### config.mk
export PLATFORM = ihp-sg13g2
export DESIGN_NAME = ahb_block_bridge
export DESIGN_NICKNAME = d
export VERILOG_FILES = /design/src/rtl/ahb_block_bridge.sv
export SDC_FILE = /design/constraint.sdc
export NUM_CORES = 1
export LEC_CHECK = 0
export ABC_AREA = 1
export BUFFER_PORTS_ARGS = -buffer_cell sg13g2_buf_4
export CAP_MARGIN = 10
export CORE_MARGIN = 22
export CORE_UTILIZATION = 50
export CTS_CLUSTER_DIAMETER = 200
export CTS_CLUSTER_SIZE = 6
export DETAILED_ROUTE_END_ITERATION = 16
export HOLD_SLACK_MARGIN = 0.06
export PLACE_DENSITY = 0.71
export SYNTH_ARGS = -nofsm -noshare
export SYNTH_HDL_FRONTEND = slang
export SYNTH_SLANG_ARGS = --single-unit
### constraint.sdc
create_clock -name HCLK -period 1.92 [get_ports HCLK]
set_clock_uncertainty 0.1 [all_clocks]
set_input_delay 0.384 -clock HCLK [delete_from_list [all_inputs] [get_ports HCLK]]
set_output_delay 0.384 -clock HCLK [all_outputs]
set_load 0.03 [all_outputs]
### src/rtl/ahb_block_bridge.sv
// AHB-Lite slave that packs 32-bit host writes into BLOCK_W-bit blocks for the cipher
// engine (TX FIFO) and unpacks engine result blocks into 32-bit host reads (RX FIFO).
`timescale 1ns/1ps
module ahb_block_bridge #(
  parameter int BLOCK_W  = 128,
  parameter int TX_DEPTH = 4,
  parameter int RX_DEPTH = 4
) (
  input  logic               HCLK,
  input  logic               HRESET,
  input  logic               HSELx,
  input  logic               HWRITE,
  input  logic [31:0]        HADDR,
  input  logic [31:0]        HWDATA,
  input  logic [2:0]         HSIZE,
  input  logic [1:0]         HTRANS,
  output logic [31:0]        HRDATA,
  output logic               HREADY,
  output logic [1:0]         HRESP,
  output logic [BLOCK_W-1:0] in_block,
  output logic               in_valid,
  input  logic               in_ready,
  input  logic [BLOCK_W-1:0] out_block,
  input  logic               out_valid,
  output logic               out_ready,
  output logic               mode
);
  localparam int NW  = BLOCK_W / 32;
  localparam int IW  = $clog2(NW);
  localparam int TPW = $clog2(TX_DEPTH);
  localparam int RPW = $clog2(RX_DEPTH);
  localparam int TCW = $clog2(TX_DEPTH + 1);
  localparam int RCW = $clog2(RX_DEPTH + 1);
  localparam logic [IW-1:0]  LAST_IDX    = IW'(NW - 1);
  localparam logic [TPW-1:0] TX_LAST     = TPW'(TX_DEPTH - 1);
  localparam logic [RPW-1:0] RX_LAST     = RPW'(RX_DEPTH - 1);
  localparam logic [TCW-1:0] TX_FULL_CNT = TCW'(TX_DEPTH);
  localparam logic [RCW-1:0] RX_FULL_CNT = RCW'(RX_DEPTH);

  logic           dp_valid_q, dp_write_q, dp_bad_q, err2_q;
  logic [1:0]     dp_addr_q;
  logic [IW-1:0]  wr_idx_q, wr_idx_d, rd_idx_q, rd_idx_d;
  logic           ovf_q, ovf_d, udf_q, udf_d, mode_q, mode_d;
  logic [TPW-1:0] tx_wp_q, tx_rp_q;
  logic [RPW-1:0] rx_wp_q, rx_rp_q;
  logic [TCW-1:0] tx_cnt_q, tx_cnt_d;
  logic [RCW-1:0] rx_cnt_q, rx_cnt_d;

  logic [31:0]        asm_q  [NW];
  logic [BLOCK_W-1:0] tx_mem [TX_DEPTH];
  logic [BLOCK_W-1:0] rx_mem [RX_DEPTH];

  logic               capture, bad_req, err_now, flush;
  logic               tx_push, tx_pop, rx_push, rx_pop, asm_we;
  logic               hready, hresp;
  logic [31:0]        hrdata, status;
  logic               tx_full, tx_empty, rx_full, rx_empty;
  logic [BLOCK_W-1:0] tx_block, rx_head;
  logic [31:0]        rx_words [NW];
  logic               unused_ok;

  assign unused_ok = ^{HADDR[31:4], HADDR[1:0], HTRANS[0]};

  assign tx_full  = (tx_cnt_q == TX_FULL_CNT);
  assign tx_empty = (tx_cnt_q == '0);
  assign rx_full  = (rx_cnt_q == RX_FULL_CNT);
  assign rx_empty = (rx_cnt_q == '0);
  assign status   = {8'h00, 8'(rx_cnt_q), 8'(tx_cnt_q), 2'b00, udf_q, ovf_q,
                     rx_empty, rx_full, tx_empty, tx_full};

  // Completing word goes straight from HWDATA into the top of the pushed block.
  assign rx_head = rx_mem[rx_rp_q];
  generate
    for (genvar gi = 0; gi < NW; gi++) begin : g_words
      assign rx_words[gi] = rx_head[gi*32 +: 32];
      if (gi < NW - 1) begin : g_asm
        assign tx_block[gi*32 +: 32] = asm_q[gi];
      end else begin : g_last
        assign tx_block[gi*32 +: 32] = HWDATA;
      end
    end
  endgenerate

  assign capture = HSELx & HTRANS[1] & hready;
  assign bad_req = (HSIZE != 3'b010) |
                   (HWRITE ? (HADDR[3:2] == 2'd1 || HADDR[3:2] == 2'd2)
                           : (HADDR[3:2] == 2'd0));

  always_comb begin
    hready   = 1'b1;
    hresp    = 1'b0;
    hrdata   = '0;
    err_now  = 1'b0;
    flush    = 1'b0;
    tx_push  = 1'b0;
    rx_pop   = 1'b0;
    asm_we   = 1'b0;
    wr_idx_d = wr_idx_q;
    rd_idx_d = rd_idx_q;
    ovf_d    = ovf_q;
    udf_d    = udf_q;
    mode_d   = mode_q;
    if (err2_q) begin
      hresp = 1'b1;
    end else if (dp_valid_q) begin
      if (dp_bad_q) begin
        err_now = 1'b1;
      end else begin
        case (dp_addr_q)
          2'd0: begin
            if (wr_idx_q != LAST_IDX) begin
              asm_we   = 1'b1;
              wr_idx_d = wr_idx_q + 1'b1;
            end else if (tx_full) begin
              err_now = 1'b1;
              ovf_d   = 1'b1;
            end else begin
              tx_push  = 1'b1;
              wr_idx_d = '0;
            end
          end
          2'd1: begin
            if (rx_empty) begin
              err_now = 1'b1;
              udf_d   = 1'b1;
            end else begin
              hrdata = rx_words[rd_idx_q];
              if (rd_idx_q == LAST_IDX) begin
                rx_pop   = 1'b1;
                rd_idx_d = '0;
              end else begin
                rd_idx_d = rd_idx_q + 1'b1;
              end
            end
          end
          2'd2: hrdata = status;
          default: begin
            if (dp_write_q) begin
              mode_d = HWDATA[0];
              if (HWDATA[1]) begin
                ovf_d = 1'b0;
                udf_d = 1'b0;
              end
              if (HWDATA[2]) begin
                flush    = 1'b1;
                wr_idx_d = '0;
                rd_idx_d = '0;
              end
            end else begin
              hrdata = {31'b0, mode_q};
            end
          end
        endcase
      end
      if (err_now) begin
        hready = 1'b0;
        hresp  = 1'b1;
      end
    end
  end

  // A flush overrides any engine handshake in the same cycle.
  assign tx_pop  = in_valid & in_ready & ~flush;
  assign rx_push = out_valid & out_ready & ~flush;

  always_comb begin
    tx_cnt_d = tx_cnt_q;
    rx_cnt_d = rx_cnt_q;
    if (tx_push & ~tx_pop) tx_cnt_d = tx_cnt_q + 1'b1;
    if (~tx_push & tx_pop) tx_cnt_d = tx_cnt_q - 1'b1;
    if (rx_push & ~rx_pop) rx_cnt_d = rx_cnt_q + 1'b1;
    if (~rx_push & rx_pop) rx_cnt_d = rx_cnt_q - 1'b1;
  end

  always_ff @(posedge HCLK) begin
    if (HRESET) begin
      dp_valid_q <= 1'b0;
      dp_write_q <= 1'b0;
      dp_bad_q   <= 1'b0;
      dp_addr_q  <= '0;
      err2_q     <= 1'b0;
      wr_idx_q   <= '0;
      rd_idx_q   <= '0;
      ovf_q      <= 1'b0;
      udf_q      <= 1'b0;
      mode_q     <= 1'b0;
      tx_wp_q    <= '0;
      tx_rp_q    <= '0;
      tx_cnt_q   <= '0;
      rx_wp_q    <= '0;
      rx_rp_q    <= '0;
      rx_cnt_q   <= '0;
    end else begin
      dp_valid_q <= capture;
      dp_write_q <= HWRITE;
      dp_bad_q   <= bad_req;
      dp_addr_q  <= HADDR[3:2];
      err2_q     <= err_now;
      wr_idx_q   <= wr_idx_d;
      rd_idx_q   <= rd_idx_d;
      ovf_q      <= ovf_d;
      udf_q      <= udf_d;
      mode_q     <= mode_d;
      if (flush) begin
        tx_wp_q  <= '0;
        tx_rp_q  <= '0;
        tx_cnt_q <= '0;
        rx_wp_q  <= '0;
        rx_rp_q  <= '0;
        rx_cnt_q <= '0;
      end else begin
        if (tx_push) tx_wp_q <= (tx_wp_q == TX_LAST) ? '0 : tx_wp_q + 1'b1;
        if (tx_pop)  tx_rp_q <= (tx_rp_q == TX_LAST) ? '0 : tx_rp_q + 1'b1;
        if (rx_push) rx_wp_q <= (rx_wp_q == RX_LAST) ? '0 : rx_wp_q + 1'b1;
        if (rx_pop)  rx_rp_q <= (rx_rp_q == RX_LAST) ? '0 : rx_rp_q + 1'b1;
        tx_cnt_q <= tx_cnt_d;
        rx_cnt_q <= rx_cnt_d;
      end
    end
  end

  always_ff @(posedge HCLK) begin
    if (asm_we)  asm_q[wr_idx_q]  <= HWDATA;
    if (tx_push) tx_mem[tx_wp_q] <= tx_block;
    if (rx_push) rx_mem[rx_wp_q] <= out_block;
  end

  assign HRDATA    = hrdata;
  assign HREADY    = hready;
  assign HRESP     = {1'b0, hresp};
  assign in_valid  = ~tx_empty;
  assign in_block  = in_valid ? tx_mem[tx_rp_q] : '0;
  assign out_ready = ~rx_full;
  assign mode      = mode_q;
endmodule
**Word-level counts from Yosys, hierarchy flattened**

Memory sizes are Yosys's and may differ from the RTL's. A register that Yosys moved wholly into a read port is not among the register bits.
Cells that the tools add are included.
W data, S select, Z words.

- Equal/unequal tests: 18
- Bitwise logic cells: 25
- Add/sub/neg operators: 10
- Reduce and logical (&&, ||, !) cells: 23
- Multiplexer cells: 80
- Magnitude comparators: 1

Operators with widths:

| kind | number |
|---|---|
| $mux W32 | 6 |
| $mux W128 | 1 |
| $pmux W32 S3 | 1 |
| $bmux W32 S2 | 1 |
| $mux W1 | 48 |
| $mux W2 | 14 |
| $reduce_and A7 Y1 | 3 |
| $reduce_bool A2 Y1 | 8 |
| $eq A2 B2 Y1 const B | 7 |
| $not A1 Y1 | 13 |
| $add A2 B1 Y2 const B | 6 |
| $mux W3 | 4 |
| $and A1 B1 Y1 | 10 |
| $ne A2 B2 Y1 const B | 5 |
| $pmux W2 S2 | 2 |
| $reduce_and A8 Y1 | 1 |
| $add A3 B1 Y3 const B | 2 |
| $eq A3 B3 Y1 const B | 2 |
| $logic_not A3 Y1 | 2 |
| $pmux W1 S2 | 3 |
| $reduce_or A2 Y1 | 3 |
| $reduce_or A3 Y1 | 2 |
| $sub A3 B1 Y3 const B | 2 |
| $reduce_and A5 Y1 | 1 |
| 8 further kinds | 10 |

- Bits in registers: 27
- Logic and storage cells: 176
- Memories: 3
- RAM bits: 1,152

Memory list:

| memory | depth | bits a word | read ports | clocked after memory_dff | wr ports | RTL line | RTL |
|---|---|---|---|---|---|---|---|
| rx_mem | 4 | 128 | 1 | 1 | 1 | 51 | `logic [BLOCK_W-1:0] rx_mem [RX_DEPTH];` |
| tx_mem | 4 | 128 | 1 | 1 | 1 | 50 | `logic [BLOCK_W-1:0] tx_mem [TX_DEPTH];` |
| asm_q | 4 | 32 | 3 | 0 | 1 | 49 | `logic [31:0] asm_q [NW];` |

**Depth between registers and ports, before layout**

Gate-level depths: netlist (run 1).

- Depth in word-level cells: 12
- Gate-level depth with buffers: 14
- Gate-level depth less buffers: 10

**Worst setup path before layout (run 1)**

Ideal clock, no wire load.

- Path type: reg2out
- From: reg (tool-made name)
- To: out HRDATA[23]
- Required time: 1,436 ps
- Slack: 366 ps
- Arrival: 1,070 ps
- Path buffers: 5
- Cell stages (with the launch flop): 12
- Path through: dfrbpq_1 > buf_2 > inv_2 > buf_8 > buf_8 > buf_8 > buf_2 > nand2b_1 > nand3_1 > a21oi_1 > nor2_1 > a21oi_1

RTL lines:

| element | RTL line | RTL |
|---|---|---|
| to (decl) | 17 | `output logic [31:0] HRDATA,` |

==> results.py, run 1 <==
metrics = {
    "cts": {
        "clock_latency_ps": 420,
        "clock_tree.buffer_depth": 4,
        "cts-htree-levels": 5,
        "cts_tree": "built",
        "clk_transition_reported_paths_ps": 20,
        "cts-root-buf": "buf_16",
        "cts_inserted_buffers": 241,
        "clock_sinks": 1151,
    },
    "drt": {
        "per_cell_routed_wire_length_um": 27.9,
        "antenna_left": 0,
        "drc_errors_left": 0,
        "detail_route.first_pass.iterations": 5,
        "via_count": 48600,
        "average_via_count_per_standard_cell": 5.63,
        "detailed_route_wire_length_mm": 241,
        "detailedRoute.firstIterationViolations": 2822,
    },
    "finish": {
        "filler_cell_count": 9934,
        "finish.utilization": 0.655,
        "area_delta_synth_final_pct": 30.0,
        "antenna_cells": 0,
        "finish.cell_count_without_fillers": 8621,
        "post_route_cells_drive_above_1_share": 0.287,
        "finalNetCount": 8825,
    },
    "placement": {
        "gp_routability_congestion": 0.514,
        "post-place-ws_ps": -172,
        "buffer_ports.inserted": 336,
        "dp_hpwl_mm": 177,
        "numPlacedInstances": 8132,
    },
    "pwr": {
        "cellInternalPower_mw": 63.0,
        "power.density_cell_area_nw_per_um2": 565,
        "combinational_power_share": 0.207,
        "net_switching_fraction_of_the_power": 0.217,
        "ir_drop_worst_vdd_mv": 21.3,
        "power.static_leakage_nw": 6050,
        "power.net_switching_mw": 17.5,
        "proportion_of_power_drawn_by_flip_flops_and_latches": 0.464,
        "p_clk_frac": 0.328,
    },
    "sta": {
        "period_minus_slack_ps": 2210,
        "postLayoutSetupSlackWorst_ps": -286,
        "finalHoldWorstSlack_ps": 134,
        "drv_fanout": 1,
        "setup_total_negative_slack_ps": -7450,
        "timing_max_transition_violations_final": 0,
        "finalSetupViolCount": 76,
        "tightestPinTransition_ps": 425,
        "hold_violations": 0,
        "layout_worst_path_cycle_share": 1.15,
        "maxClockFrequency_mhz": 453,
        "grt_setup_unrepaired": "true",
        "max_slew_margin": 0.830,
    },
    "floorplan": {
        "die_w_um": 512,
        "placementRows": 123,
        "total_die_area_um2": 262000,
        "io_pins": 369,
        "coreArea_um2": 218000,
        "floorplan.tapcells": 0,
        "initial_utilization": 0.504,
        "dieHeight_um": 512,
    },
    "yosys": {
        "synthesis_warnings": 1,
        "synth_top_cell_by_area": "dfrbpq_1",
        "synth_common_cells": "o21ai_1, dfrbpq_1, nand2_2",
        "total_standard_cell_area_after_synthesis_um2": 110000,
        "synth_ff_type": "dfrbpq_1",
        "synth_most_common_cell": "o21ai_1",
        "netlist.area_leader.share": 0.514,
        "ys_seq_area_frac": 0.514,
        "synth.lib_cells_used.distinct": 34,
        "post_synth_main_area_contributors": "dfrbpq_1, o21ai_1, nand2_2",
        "synthesis.instances": 6243,
        "syn_area_per_cell_um2": 17.6,
        "synth-seq-cells": 1151,
    },
    "global_routing": {
        "antenna_found_initial": 0,
        "grt_start_max_net_pins": 17,
        "grt_first_pass_wirelength_mm": 359,
        "grt_use_total": 0.115,
        "grt_pass1_vias": 49300,
        "grt.overflow.total": 0,
    },
    "critical_path": {
        "path_delay_family": "buffers and inverters",
        "worstSetupEndpointType": "output pin",
        "setup.worst_path.class": "reg2out",
        "cp.buffers_inverters": 5,
        "critical_path_required_ps": 1440,
        "crit_slowest_cell": "o21ai_1",
        "cp_max_fo": 8,
        "critical-path-max-stage-delay_ps": 230,
        "crit_path_frequent_cell": "buf_8",
        "critPathArrivalTime_ps": 1720,
        "critical_path.cell_chain": "inv_4 > buf_8 > buf_4 > buf_2 > nor2_1 > nor3_1 > o21ai_1 > nor2b_2 > a21oi_2 > buf_8",
        "start_kind": "flip-flop",
    },
    "status": {
        "outcome": "complete, but fails checks",
        "failed_checks": "max-fanout violations, negative setup slack",
    },
    "worst_hold_path": {
        "hold_path_class": "in2reg",
    },
    "flow_run": {
        "max_cap_viol_count": 0,
    },
}
==> cells in the final DEF, fill, tap and decap left out, types with 3 or more instances in the layout <==
| cell type | synthesis | layout |
|---|---|---|
| nor2b_2 | 2 | 4 |
| buf_4 | 43 | 324 |
| inv_4 | 2 | 8 |
| nand3_1 | 273 | 273 |
| nor2b_1 | 7 | 5 |
| buf_2 | 96 | 168 |
| a21oi_1 | 612 | 330 |
| nor3_1 | 20 | 19 |
| nor3_2 | 4 | 5 |
| dfrbpq_1 | 1151 | 1143 |
| dfrbpq_2 | 0 | 8 |
| nor2_1 | 195 | 172 |
| inv_2 | 6 | 7 |
| buf_16 | 165 | 359 |
| nand2b_1 | 504 | 503 |
| a21oi_2 | 120 | 402 |
| nand2_2 | 739 | 755 |
| nor4_2 | 0 | 11 |
| nand2_1 | 241 | 225 |
| dlygate4sd3_1 | 0 | 152 |
| a22oi_1 | 9 | 9 |
| inv_1 | 547 | 541 |
| and2_1 | 3 | 3 |
| buf_1 | 86 | 441 |
| buf_8 | 96 | 269 |
| a21o_1 | 14 | 14 |
| tiehi | 1 | 1151 |
| nor2_2 | 127 | 150 |
| o21ai_1 | 1157 | 1157 |
==> cell families after synthesis <==
family	Yosys count	synth area share
flops	1151	0.514
simple gates	2133	0.184
other cells	2	0.000132
xor+xnor	2	0.000265
compound gates	1912	0.165
buf+inv	1043	0.136
==> per-layer routing <==
metal / wire length (um) / GRT usage / part of all wire
Metal3: 106000 / 0.187 / 0.44
Metal5: 115 / 0 / 0.00048
Metal2: 125000 / 0.275 / 0.52
Metal4: 9320 / 0.00481 / 0.039
==> flip-flops by register name, summed over array words and instances, names as in the netlist, 2 cells and up, named ones only <==
signal / flops
dp_addr_q: 2
tx_mem: 512
asm_q: 96
rd_idx_q: 2
rx_cnt_q: 3
rx_mem: 512
tx_wp_q: 2
rx_wp_q: 2
tx_cnt_q: 3
tx_rp_q: 2
wr_idx_q: 2
rx_rp_q: 2
==> repair_timing <==
action | CTS | global route
endpoints found under the setup margin | 164 | 193
resized for setup | 874 | 243
setup buffers | 67 | 56
pin swaps | 293 | 167
endpoints found under the hold margin | 454 | 3
hold buffers | 150 | 2
==> worst reg2reg max path, stage by stage (launching register included) <==
cell      delay [ps]
dfrbpq_2         200
buf_2            100
nor2b_2          130
nand3_1          150
nand2_2          150
inv_8             40
nand3_1           60
buf_1            220
buf_4            200
buf_1            230
nand2_2           80
o21ai_1           50
==> area by class of cell <==
cell class / count / area [um^2] / share of cell area
clock inverter: 1 / 5.44 / 0.0000382
clock buffer: 241 / 10900 / 0.0767
multi-input combinational: 4047 / 40100 / 0.281
timing repair buffer: 1472 / 23600 / 0.166
sequential: 1151 / 56400 / 0.396
tie: 1152 / 8360 / 0.0587
inverter: 557 / 3110 / 0.0218
==> path summary, 6_finish.rpt <==
kind | start | endpoint | slack (ps) | depth (start not counted)
min reg2reg | rx_mem[0][86]$_DFFE_PP_ | rx_mem[0][86]$_DFFE_PP_ | 180 | 2
max | flip-flop | HRDATA[20] | -290 | 10
max reg2reg | dp_addr_q[1]$_SDFF_PP0_ | rx_mem[1][69]$_DFFE_PP_ | 70 | 11
min | out_block[17] | rx_mem[0][17]$_DFFE_PP_ | 130 | 3
==> per-stage QoR <==
step	power [mW]	cell area (um^2)
finish	80.5	143000
global route	82.8	143000
CTS	79.3	141000
detailed placement	48.2	120000
global placement	48.0	120000
floorplan	43.7	118000
==> power groups by stage <==
stage / Sequential [mW] / Combinational [mW] / Clock [mW]
final: 37.4 / 16.7 / 26.4
after detailed placement: 37.6 / 10.7 / 0
after global placement: 37.5 / 10.5 / 0
after CTS: 37.4 / 15.5 / 26.5
after floorplan: 37.1 / 6.61 / 0
after global routing: 37.6 / 17.8 / 27.5
No activity file was read; power rests on OpenSTA's default activity.
==> run 2, diff against run 1 <==
--- a/config.mk
+++ b/config.mk
@@ -14,7 +14,7 @@
 export CTS_CLUSTER_SIZE = 6
 export DETAILED_ROUTE_END_ITERATION = 16
 export HOLD_SLACK_MARGIN = 0.06
-export PLACE_DENSITY = 0.71
+export PLACE_DENSITY = 0.73
 export SYNTH_ARGS = -nofsm -noshare
 export SYNTH_HDL_FRONTEND = slang
 export SYNTH_SLANG_ARGS = --single-unit
==> constraint.sdc (replaced) <==
create_clock -name HCLK -period 1.9 [get_ports HCLK]
set_clock_uncertainty 0.1 [all_clocks]
set_input_delay 0.38 -clock HCLK [delete_from_list [all_inputs] [get_ports HCLK]]
set_output_delay 0.38 -clock HCLK [all_outputs]
set_load 0.03 [all_outputs]
==> run 2 against run 1 <==
The flow still finishes with violations (max-fanout violations, negative setup slack). Via count is 0.82% higher. Largest power group unchanged. Design area increased by 0.69%. Global-route usage down 0.089 points. Total power up 1.3%. Clock power hardly changed. Sequential power rose by 1%. Highest routed layer unchanged. Clock-buffer cell count stayed put.
==> results.py, run 2 (synthesis gave the netlist of run 1 again) <==
metrics = {
    "pwr": {
        "power.static_leakage_nw": 6040,
        "power.density_cell_area_nw_per_um2": 568,
        "fin_total_pwr_mw": 81.5,
        "ir_drop_worst_vdd_mv": 18.1,
    },
    "sta": {
        "finalSetupViolCount": 149,
        "grt_setup_unrepaired": "true",
        "hold_violations": 0,
        "tightestPinTransition_ps": 418,
        "drv_fanout": 1,
        "layout_worst_path_cycle_share": 1.17,
        "maxClockFrequency_mhz": 450,
        "period_minus_slack_ps": 2220,
        "timing_max_transition_violations_final": 0,
        "max_slew_margin": 0.833,
        "postLayoutSetupSlackWorst_ps": -321,
    },
    "finish": {
        "commonest_non_fill_non_tap_cell_in_the_layout": "o21ai_1",
        "most-common-layout-cells": "o21ai_1, tiehi, dfrbpq_1",
        "finish.cell_count_without_fillers": 8619,
        "finish.utilization": 0.660,
        "biggest_registers_after_layout": "rx_mem x512, tx_mem x512, asm_q x96",
        "finalNetCount": 8823,
        "filler_cell_count": 9718,
        "antenna_cells": 0,
        "area_delta_synth_final_pct": 30.9,
        "post_route_cells_drive_above_1_share": 0.296,
    },
    "drt": {
        "detail_route.first_pass.iterations": 5,
        "detailed_route_wire_length_mm": 241,
        "drc_errors_left": 0,
        "via_count": 49000,
        "antenna_left": 0,
        "average_via_count_per_standard_cell": 5.68,
        "detailedRoute.firstIterationViolations": 3003,
        "per_cell_routed_wire_length_um": 28.0,
    },
    "status": {
        "outcome": "complete, but fails checks",
        "failed_checks": "max-fanout violations, negative setup slack",
    },
    "critical_path": {
        "setup.worst_path.class": "reg2out",
        "critical_path_required_ps": 1420,
        "critPathArrivalTime_ps": 1740,
        "start_kind": "flip-flop",
        "worstSetupEndpointType": "output pin",
        "cp_max_fo": 8,
    },
    "placement": {
        "gp_routability_congestion": 0.517,
        "buffer_ports.inserted": 336,
        "post-place-ws_ps": -380,
        "numPlacedInstances": 8106,
        "dp_hpwl_mm": 173,
    },
    "floorplan": {
        "floorplan.tapcells": 0,
        "total_die_area_um2": 262000,
        "coreArea_um2": 218000,
        "io_pins": 369,
        "placementRows": 123,
        "dieHeight_um": 512,
        "die_w_um": 512,
        "initial_utilization": 0.504,
    },
    "cts": {
        "cts-root-buf": "buf_16",
        "cts-htree-levels": 5,
        "clock_latency_ps": 420,
        "cts_inserted_buffers": 241,
        "clock_sinks": 1151,
        "clock_tree.buffer_depth": 4,
        "cts_tree": "built",
        "clk_transition_reported_paths_ps": 20,
    },
    "global_routing": {
        "grt_first_pass_wirelength_mm": 357,
        "grt_start_max_net_pins": 17,
        "grt.overflow.total": 0,
        "grt_use_total": 0.114,
        "grt_pass1_vias": 49100,
        "antenna_found_initial": 0,
    },
    "worst_hold_path": {
        "hold_path_class": "in2reg",
    },
    "flow_run": {
        "max_cap_viol_count": 0,
    },
}
==> run 2: worst paths after layout <==
path	start	slack, ps	cells after the start	end
min reg2reg	rx_mem[1][118]$_DFFE_PP_	180	2	rx_mem[1][118]$_DFFE_PP_
max	flip-flop	-320	12	HRDATA[18]
max reg2reg	dp_addr_q[1]$_SDFF_PP0_	60	14	rx_mem[3][103]$_DFFE_PP_
min	out_block[74]	130	3	rx_mem[3][74]$_DFFE_PP_
==> run 2: routing by layer <==
layer | up-vias | global-route usage | wire, um
Metal1 | 24900 | - | -
Metal2 | 22500 | 0.278 | 126000
Metal3 | 1493 | 0.181 | 103000
Metal4 | 31 | 0.00577 | 11500
Metal5 | - | 0 | 387
==> run 2: stage by stage <==
| stage | hold slack, ps | instance area (um^2) | TNS (ps) |
|---|---|---|---|
| after floorplan | 164 | 118000 | 0 |
| after global placement | 175 | 119000 | -1420 |
| after detailed placement | 177 | 119000 | -8170 |
| after CTS | 60.1 | 141000 | -31420 |
| after global routing | 61.4 | 144000 | -44290 |
| final | 134 | 144000 | -12710 |
==> run 2: worst max-delay path, cell delays in order (launching register included) <==
cell	delay [ps]
dfrbpq_2	210
inv_4	50
buf_16	80
buf_16	90
buf_2	100
a21oi_1	90
o21ai_1	90
a21oi_2	170
nor2_2	80
nand2_2	50
nand2_1	60
o21ai_1	80
buf_4	160
==> run 2: area by class of cell <==
class                      count  area [um^2]  area share
multi-input combinational   4047        40300       0.281
tie                         1152         8360      0.0583
sequential                  1151        56400       0.393
inverter                     557         3100      0.0216
clock inverter                 1         5.44   0.0000379
clock buffer                 241        10900      0.0762
timing repair buffer        1470        24400       0.170
==> run 2: timing repair <==
item / CTS / global route
gates resized for setup: 991 / 334
pin swaps: 264 / 207
hold buffers: 153 / 0
endpoints found under the hold margin: 480 / 0
endpoints found under the setup margin: 174 / 433
setup buffers: 103 / 51
==> run 2: power by group <==
group / switching, mW / internal [mW] / total (mW)
clock: 8.24 / 18.4 / 26.6
sequential: 1.35 / 36.4 / 37.8
combinational: 8.08 / 9.00 / 17.1
total: 17.7 / 63.9 / 81.5
==> run 3, diff against run 2 <==
--- a/config.mk
+++ b/config.mk
@@ -14,7 +14,7 @@
 export CTS_CLUSTER_SIZE = 6
 export DETAILED_ROUTE_END_ITERATION = 16
 export HOLD_SLACK_MARGIN = 0.06
-export PLACE_DENSITY = 0.73
+export PLACE_DENSITY = 0.69
 export SYNTH_ARGS = -nofsm -noshare
 export SYNTH_HDL_FRONTEND = slang
 export SYNTH_SLANG_ARGS = --single-unit
==> run 3 against run 2 <==
The flow still finishes with violations (max-fanout violations, negative setup slack). Global-route usage hardly changed. Die area stayed put. Final cell count is 0.16% higher. Setup slack worse by 5.8 ps. Hold slack better by 40 ps. Sequential share of layout area is 0.30 points lower. Sequential cell count stayed put. Largest power group unchanged.
==> results.py, run 3 (synthesis gave the netlist of run 1 again) <==
metrics = {
    "drt": {
        "antenna_left": 0,
        "metal2Wirelength_mm": 123,
        "average_via_count_per_standard_cell": 5.59,
        "detailed_route_wire_length_mm": 239,
        "top_signal_layer_used": "Metal5",
        "per_cell_routed_wire_length_um": 27.6,
        "detailedRoute.firstIterationViolations": 2615,
        "drc_errors_left": 0,
        "detail_route.first_pass.iterations": 5,
        "routed-wl-metal4_mm": 8.17,
        "via_count": 48300,
        "route.metal3.wl_mm": 108,
    },
    "cts": {
        "clk_transition_reported_paths_ps": 20,
        "cts_tree": "built",
        "clock_latency_ps": 420,
        "cts-htree-levels": 5,
        "clock_sinks": 1151,
        "cts-root-buf": "buf_16",
        "cts_inserted_buffers": 241,
        "clock_tree.buffer_depth": 4,
    },
    "pwr": {
        "power.density_cell_area_nw_per_um2": 565,
        "proportion_of_power_drawn_by_flip_flops_and_latches": 0.462,
        "p_clk_frac": 0.326,
        "power.net_switching_mw": 17.7,
        "net_switching_fraction_of_the_power": 0.217,
        "ir_drop_worst_vdd_mv": 34.3,
        "power.static_leakage_nw": 5960,
        "cellInternalPower_mw": 64.1,
        "combinational_power_share": 0.212,
    },
    "critical_path": {
        "critical_path_required_ps": 1420,
        "critPathArrivalTime_ps": 1750,
        "r2r_setup_slack_ps": 80,
        "setup.worst_path.class": "reg2out",
        "cp_max_fo": 8,
        "r2r-end": "tx_mem[0][27]$_DFFE_PP_",
        "regToRegStartpoint": "wr_idx_q[0]$_SDFFE_PP0P_",
        "worstSetupEndpointType": "output pin",
        "start_kind": "flip-flop",
        "reg2reg_depth": 11,
    },
    "status": {
        "outcome": "complete, but fails checks",
        "failed_checks": "max-fanout violations, negative setup slack",
    },
    "floorplan": {
        "io_pins": 369,
        "die_w_um": 512,
        "total_die_area_um2": 262000,
        "placementRows": 123,
        "dieHeight_um": 512,
        "coreArea_um2": 218000,
        "initial_utilization": 0.504,
        "floorplan.tapcells": 0,
    },
    "placement": {
        "gp_routability_congestion": 0.511,
        "buffer_ports.inserted": 336,
        "dp_hpwl_mm": 174,
        "post-place-ws_ps": -135,
    },
    "sta": {
        "drv_fanout": 1,
        "setup_total_negative_slack_ps": -11770,
        "period_minus_slack_ps": 2230,
        "hold_violations": 0,
        "maxClockFrequency_mhz": 449,
        "layout_worst_path_cycle_share": 1.17,
        "tightestPinTransition_ps": 418,
        "grt_setup_unrepaired": "true",
        "finalSetupViolCount": 139,
        "max_slew_margin": 0.833,
        "postLayoutSetupSlackWorst_ps": -327,
        "timing_max_transition_violations_final": 0,
    },
    "worst_hold_path": {
        "worstHoldStart": "out_block[64]",
        "worstHoldPathCells": 3,
        "hold_path_class": "in2reg",
        "hold-path-endpoint": "rx_mem[2][64]$_DFFE_PP_",
    },
    "finish": {
        "commonest_non_fill_non_tap_cell_in_the_layout": "o21ai_1",
        "area_delta_synth_final_pct": 31.9,
        "filler_cell_count": 9862,
        "post_route_cells_drive_above_1_share": 0.298,
        "antenna_cells": 0,
        "finalNetCount": 8837,
        "most-common-layout-cells": "o21ai_1, tiehi, dfrbpq_1",
        "biggest_registers_after_layout": "rx_mem x512, tx_mem x512, asm_q x96",
    },
    "global_routing": {
        "antenna_found_initial": 1,
        "grt.overflow.total": 0,
        "grt_use_total": 0.114,
        "grt_start_max_net_pins": 17,
        "grt_pass1_vias": 49200,
        "grt_first_pass_wirelength_mm": 356,
    },
    "flow_run": {
        "max_cap_viol_count": 0,
    },
}
==> run 3: cell type report <==
class / count / area, um^2 / area share
Sequential cell: 1151 / 56400 / 0.390
Multi-Input combinational cell: 4047 / 40200 / 0.278
Timing Repair Buffer: 1484 / 25600 / 0.177
Clock buffer: 241 / 10900 / 0.0756
Tie cell: 1152 / 8360 / 0.0578
Inverter: 557 / 3130 / 0.0216
Clock inverter: 1 / 5.44 / 0.0000376
==> run 3: power by group through the flow <==
| stage | clock network [mW] | registers, mW | logic (mW) |
|---|---|---|---|
| floorplan | 0 | 37.5 | 6.68 |
| global placement | 0 | 37.9 | 10.6 |
| detailed placement | 0 | 38.0 | 10.8 |
| CTS | 26.8 | 37.8 | 15.7 |
| global route | 27.8 | 38.0 | 18.5 |
| finish | 26.7 | 37.8 | 17.3 |
==> run 3: how the worst max path moves through the flow <==
stage / to / slack, ps
after floorplan: HRDATA[23] / 350
after global placement: HRDATA[3] / -120
after detailed placement: HRDATA[24] / -130
after CTS: HRDATA[20] / -370
after global routing: HRDATA[4] / -490
final: HRDATA[5] / -330
==> run 3: stage by stage <==
| stage | cell area (um^2) | cells | hold slack, ps | power (mW) | utilization |
|---|---|---|---|---|---|
| floorplan | 118000 | 7393 | 164 | 44.2 | - |
| global placement | 120000 | 8101 | 174 | 48.5 | 0.552 |
| detailed placement | 120000 | 8104 | 178 | 48.8 | 0.552 |
| CTS | 142000 | 8577 | 65.1 | 80.2 | 0.653 |
| global route | 145000 | 8633 | 68.9 | 84.2 | 0.665 |
| finish | 145000 | 8633 | 173 | 81.8 | 0.665 |
==> run 3: worst max-delay path: stages, from the launching register on <==
cell and delay [ps]:
dfrbpq_2 220, inv_8 60, buf_16 90, buf_16 80
buf_16 70, buf_16 70, a21oi_2 50, o21ai_1 70
a21oi_1 120, nor2_2 80, nand2_1 40, nand2_1 50
o21ai_1 120, buf_4 190
==> run 3: per-layer routing <==
layer   vias to the layer above  global-route usage
Metal5                        -            0.000486
Metal3                     1049               0.190
Metal2                    22200               0.267
Metal1                    25000                   -
Metal4                        8             0.00398
==> run 3: what timing repair did <==
item	CTS	global route
pin swaps	267	187
hold endpoints to repair	504	7
setup buffers	79	77
gates resized for setup	977	278
hold buffers	161	3
setup endpoints to repair	226	242
